**src/rtl/jk_counter_pkg.sv**
```systemverilog
// Shared JK excitation encoding, excitation helper and parameter legality check
// for the JK-based modulo counter.
package jk_counter_pkg;

    // {j,k} encodings understood by jk_flip_flop
    localparam logic [1:0] JK_HOLD   = 2'b00;
    localparam logic [1:0] JK_RESET  = 2'b01;
    localparam logic [1:0] JK_SET    = 2'b10;
    localparam logic [1:0] JK_TOGGLE = 2'b11;

    localparam int MIN_WIDTH   = 1;
    localparam int MAX_WIDTH   = 16;
    localparam int MIN_MODULUS = 2;

    // Map a desired next state onto the JK inputs; never yields JK_TOGGLE.
    function automatic logic [1:0] jk_excite(input logic n, input logic q);
        return {n & ~q, ~n & q};
    endfunction

    function automatic bit params_ok(input int width, input int modulus);
        return (width >= MIN_WIDTH) && (width <= MAX_WIDTH) &&
               (modulus >= MIN_MODULUS) && (modulus <= (1 << width));
    endfunction

endpackage

```
**src/rtl/jk_flip_flop.sv**
```systemverilog
// Single JK flip-flop cell with synchronous active-high reset.
module jk_flip_flop
    import jk_counter_pkg::*;
(
    input  logic clock,
    input  logic reset,
    input  logic j,
    input  logic k,
    output logic q,
    output logic q_bar
);

    logic r_q;

    always_ff @(posedge clock) begin
        if (reset) begin
            r_q <= 1'b0;
        end else begin
            case ({j, k})
                JK_RESET:  r_q <= 1'b0;
                JK_SET:    r_q <= 1'b1;
                JK_TOGGLE: r_q <= ~r_q;
                default:   r_q <= r_q;
            endcase
        end
    end

    assign q     = r_q;
    assign q_bar = ~r_q;

endmodule

```
**src/rtl/jk_mod_counter.sv**
```systemverilog
// Modulo-N up/down counter: next-value logic drives JK excitation for a chain
// of jk_flip_flop stages, plus cascade terminal count and load error flag.
module jk_mod_counter
    import jk_counter_pkg::*;
#(
    parameter int WIDTH   = 4,
    parameter int MODULUS = 10
) (
    input  logic             clock,
    input  logic             reset,
    input  logic             enable,
    input  logic             up_down,
    input  logic             load,
    input  logic [WIDTH-1:0] load_value,
    output logic [WIDTH-1:0] count,
    output logic [WIDTH-1:0] count_bar,
    output logic             terminal_count,
    output logic             load_err
);

    generate
        if (!params_ok(WIDTH, MODULUS)) begin : g_bad_params
            $error("jk_mod_counter: illegal WIDTH/MODULUS combination");
        end
    endgenerate

    localparam logic [WIDTH-1:0] MAX_VAL = WIDTH'(MODULUS - 1);
    // One extra bit so MODULUS == 2**WIDTH is representable.
    localparam logic [WIDTH:0]   MOD_EXT = (WIDTH + 1)'(MODULUS);

    logic [WIDTH-1:0] w_q;
    logic [WIDTH-1:0] w_q_bar;
    logic [WIDTH-1:0] w_next;
    logic [WIDTH-1:0] w_j;
    logic [WIDTH-1:0] w_k;
    logic             w_load_ok;
    logic             w_at_max;
    logic             w_at_zero;
    logic             r_load_err;

    assign w_load_ok = ({1'b0, load_value} < MOD_EXT);
    assign w_at_max  = (w_q == MAX_VAL);
    assign w_at_zero = (w_q == '0);

    // Hold falls out naturally: w_next == w_q gives J=K=0 on every stage.
    always_comb begin
        w_next = w_q;
        if (load) begin
            w_next = w_load_ok ? load_value : '0;
        end else if (enable) begin
            if (up_down) begin
                w_next = w_at_max ? '0 : (w_q + WIDTH'(1));
            end else begin
                w_next = w_at_zero ? MAX_VAL : (w_q - WIDTH'(1));
            end
        end
    end

    generate
        for (genvar i = 0; i < WIDTH; i++) begin : g_stage
            assign {w_j[i], w_k[i]} = jk_excite(w_next[i], w_q[i]);

            jk_flip_flop u_ff (
                .clock (clock),
                .reset (reset),
                .j     (w_j[i]),
                .k     (w_k[i]),
                .q     (w_q[i]),
                .q_bar (w_q_bar[i])
            );
        end
    endgenerate

    always_ff @(posedge clock) begin
        if (reset) begin
            r_load_err <= 1'b0;
        end else begin
            r_load_err <= load & ~w_load_ok;
        end
    end

    assign terminal_count = enable & ~reset & ~load &
                            ((up_down & w_at_max) | (~up_down & w_at_zero));

    assign count     = w_q;
    assign count_bar = w_q_bar;
    assign load_err  = r_load_err;

endmodule

```
**config.mk**
```make
export PLATFORM = asap7
export DESIGN_NAME = jk_mod_counter
export DESIGN_NICKNAME = d
export VERILOG_FILES = /design/src/rtl/jk_counter_pkg.sv /design/src/rtl/jk_flip_flop.sv /design/src/rtl/jk_mod_counter.sv
export SDC_FILE = /design/constraint.sdc
export NUM_CORES = 1
export LEC_CHECK = 0
export CORE_AREA = 1 1 5.1 5.3
export CORNER = BC
export CTS_CLUSTER_DIAMETER = 5
export DETAILED_ROUTE_END_ITERATION = 6
export DIE_AREA = 0 0 6.1 6.3
export DONT_BUFFER_PORTS = 1
export PLACE_DENSITY_LB_ADDON = 0.08
export REMOVE_ABC_BUFFERS = 1
export SLEW_MARGIN = 20
export SYNTH_ARGS = -nofsm -noshare
export SYNTH_HDL_FRONTEND = slang
export SYNTH_SLANG_ARGS = --single-unit
```
**constraint.sdc**
```tcl
# times in ps, capacitances in fF
create_clock -name clock -period 342 [get_ports clock]
set_clock_uncertainty 5 [all_clocks]
set_input_delay 17.1 -clock clock [delete_from_list [all_inputs] [get_ports clock]]
set_output_delay 17.1 -clock clock [all_outputs]
set_load 2 [all_outputs]
```
==> impl_metrics.sql <==
INSERT INTO impl_metrics (metric_group, metric, value, unit) VALUES
('critical_path', 'path_depth', '3', ''),
('placement', 'gp_weighted_congestion', '0.4655', ''),
('detailed_routing', 'wl_m2', '50', 'um'),
('critical_path', 'kind_of_start_point_of_the_critical_path', 'flop', ''),
('power_and_ir_drop', 'power.net_switching', '0.02161', 'mW'),
('synthesis', 'yosysSeqAreaShare', '0.2132', ''),
('layout', 'antenna-diode-count', '0', ''),
('timing', 'final_hold_viol_count', '0', ''),
('detailed_routing', 'wl_m4', '14', 'um'),
('timing', 'drv_slew', '0', ''),
('detailed_routing', 'drc', '0', ''),
('timing', 'layout_worst_path_cycle_share', '0.5074', ''),
('cts', 'cts_post_setup_buffers_inserted', '0', ''),
('critical_path', 'timing.critical_path.max_delay_family', 'flip-flops', ''),
('critical_path', 'critical_path.max_fanout', '8', ''),
('cts', 'worst_skew_pair.late_latency', '26', 'ps'),
('cts', 'postCtsResizedCells', '0', ''),
('cts', 'tritoncts.num_buffers', '3', ''),
('critical_path', 'cp_num_buf_inv', '0', ''),
('synthesis', 'ys_ff_latch', '5', ''),
('synthesis', 'synth_top_flop_cell', 'DFFHQNx1', ''),
('detailed_routing', 'vias_per_cell', '6.056', ''),
('placement', 'detailed_place_hpwl', '112.2', 'um'),
('cts', 'cts-htree-levels', '1', ''),
('critical_path', 'timing.critical_path.required', '320', 'ps'),
('detailed_routing', 'drt_first_pass_iters', '2', ''),
('cts', 'tritoncts_clock_tree', 'built', ''),
('detailed_routing', 'postRouteWirelength', '143', 'um'),
('power_and_ir_drop', 'pwr-share-comb', '0.258', ''),
('run', 'max_cap_violations', '0', ''),
('timing', 'grt_setup_unrepaired', 'no', ''),
('synthesis', 'yosys.area.top_type_share', '0.2132', ''),
('synthesis', 'synthArstFlopShare', '0', ''),
('critical_path', 'cp_cell_sequence', 'AND2x2 -> AND4x1 -> OA21x2', ''),
('timing', 'timing_worst_slew_pin_value', '90.99', 'ps'),
('layout', 'layout-drive-gt1-share', '0.3729', ''),
('floorplanning', 'fp.dieW', '6.100', 'um'),
('detailed_routing', 'vias', '539', ''),
('grt', 'first_global_vias', '513', ''),
('critical_path', 'worstSetupPathType', 'reg2out', ''),
('floorplanning', 'floorplan.die.height', '6.300', 'um'),
('power_and_ir_drop', 'sw_frac_of_total', '0.3040', ''),
('grt', 'maximum_number_of_pins_on_one_net_before_global_route_repair', '11', ''),
('synthesis', 'yosys_warnings', '1', ''),
('floorplanning', 'placementRows', '15', ''),
('critical_path', 'reg2regPathDepth', '4', ''),
('min_path', 'hold_depth', '3', ''),
('timing', 'setup_viol', '0', ''),
('min_path', 'hold_path.class', 'in2reg', ''),
('floorplanning', 'placeableCoreArea', '16.40', 'sq um'),
('power_and_ir_drop', 'cellLeakagePower', '4.105', 'nW'),
('layout', 'layout.area.seq', '1.458', 'sq um'),
('detailed_routing', 'ant_nets', '0', ''),
('synthesis', 'synth_top_cell_by_area', 'DFFHQNx1', ''),
('floorplanning', 'start_util', '0.4169', ''),
('synthesis', 'postSynthAreaPerCell', '0.1103', 'sq um'),
('synthesis', 'synth_area', '6.838', 'sq um'),
('cts', 'clock_path_buffers', '2', ''),
('cts', 'cts_sinks', '5', ''),
('power_and_ir_drop', 'seq_power_share', '0.403', ''),
('grt', 'overall_global_routing_usage', '0.04578', ''),
('timing', 'hold_ws', '2.147', 'ps'),
('floorplanning', 'die_area', '38.43', 'sq um'),
('power_and_ir_drop', 'p_int', '0.04948', 'mW'),
('synthesis', 'synth_cell_type_count', '23', ''),
('run_status', 'run_status', 'completed', ''),
('timing', 'setup-tns-final', '0', 'ps'),
('critical_path', 'critPathMaxStageDelay', '59', 'ps'),
('detailed_routing', 'drt-initial-drc-count', '14', ''),
('power_and_ir_drop', 'ir_drop', '2.209', 'mV'),
('critical_path', 'critical_path_arrival', '151', 'ps');
-- per-stage QoR --
stage	setup WS, ps	cells	util	cell area, sq um
final	168.5	89	0.4480	7.348
after global routing	164.3	89	0.4480	7.348
after CTS	168.3	89	0.4480	7.348
after detailed placement	165.6	82	0.4169	6.838
after global placement	166.8	82	0.4169	6.838
after floorplan	174.0	52	-	5.963
-- cell usage after synthesis, types with 2 or more instances --
| cell type | count |
|---|---|
| BUFx2 | 8 |
| AO21x1 | 6 |
| INVx1 | 6 |
| AND3x1 | 5 |
| DFFHQNx1 | 5 |
| OA211x2 | 5 |
| OA21x2 | 3 |
| OR3x1 | 3 |
| AND4x1 | 2 |
| AND5x1 | 2 |
| AOI21x1 | 2 |
| BUFx6f | 2 |
| INVx2 | 2 |
| OAI21x1 | 2 |
-- cells in the final DEF, fill, tap and decap left out, drive strengths merged --
cell type	Yosys	final
AND3	5	5
AOI21	2	2
AND5	2	2
OA211	5	5
AND2	1	1
OR3	3	3
NAND2	1	1
INV	9	9
NOR3	1	1
OR4	1	1
AO21	6	6
AND4	3	3
OAI21	2	2
DFFHQN	5	5
OA21	3	3
BUF	10	7
XNOR2	1	1
XOR2	1	1
NOR2	1	1
-- cell families after synthesis --
kind of cell    share of synthesized area
compound gates                     0.2751
simple gates                       0.2601
flops                              0.2132
buf+inv                            0.2047
xor+xnor                          0.04691
-- power by group through the flow --
stage | Clock (mW) | Combinational [mW] | Sequential (mW)
2_1_floorplan | 0 | 0.0161 | 0.0285
3_3_place_gp | 0 | 0.0172 | 0.0291
3_5_place_dp | 0 | 0.0174 | 0.0292
4_1_cts | 0.0242 | 0.0184 | 0.0287
5_1_grt | 0.0255 | 0.0191 | 0.0288
6_report | 0.0241 | 0.0183 | 0.0286
-- path summary, 6_finish.rpt --
check             slack, ps                           start                        endpoint
setup / recovery        168  g_stage[1].u_ff.q$_SDFFE_PP0P_                  terminal_count
hold / removal            2                   load_value[3]             load_err$_SDFF_PP0_
setup reg to reg        169  g_stage[0].u_ff.q$_SDFFE_PP0P_  g_stage[1].u_ff.q$_SDFFE_PP0P_
hold reg to reg          77  g_stage[2].u_ff.q$_SDFFE_PP0P_  g_stage[2].u_ff.q$_SDFFE_PP0P_
-- per-layer routing --
metal / vias to the layer above / track usage / part of all wire
M1: 206 / - / -
M2: 280 / 0.08598 / 0.35
M3: 39 / 0.08462 / 0.43
M4: 14 / 0.01835 / 0.098
M5: 0 / 0.03700 / 0.11
M6: 0 / 0 / 0
M7: - / 0 / 0
-- what timing repair did --
action | 4_1_cts | 5_1_grt
endpoints found under the hold margin | 3 | 0
hold buffers | 3 | 0
setup endpoints to repair | 0 | 0
-- registers in the layout, summed over array words and instances (netlist names) --
name	flops
load_err	1
g_stage.u_ff.q	4
-- worst register-to-register path, stage delays in order (launching register included) --
cell and delay [ps]:
DFFHQNx1 74, XOR2x2 40, AO21x1 17, NAND2x1 8, OA211x2 20
-- final cells by class --
cell class	count	area share
clock buffer	4	0.03968
inverter	9	0.07143
multi-input combinational	38	0.5417
sequential	5	0.1984
tap	30	0.1190
timing repair buffer	3	0.02976
No activity file was read; power rests on OpenSTA's default activity.
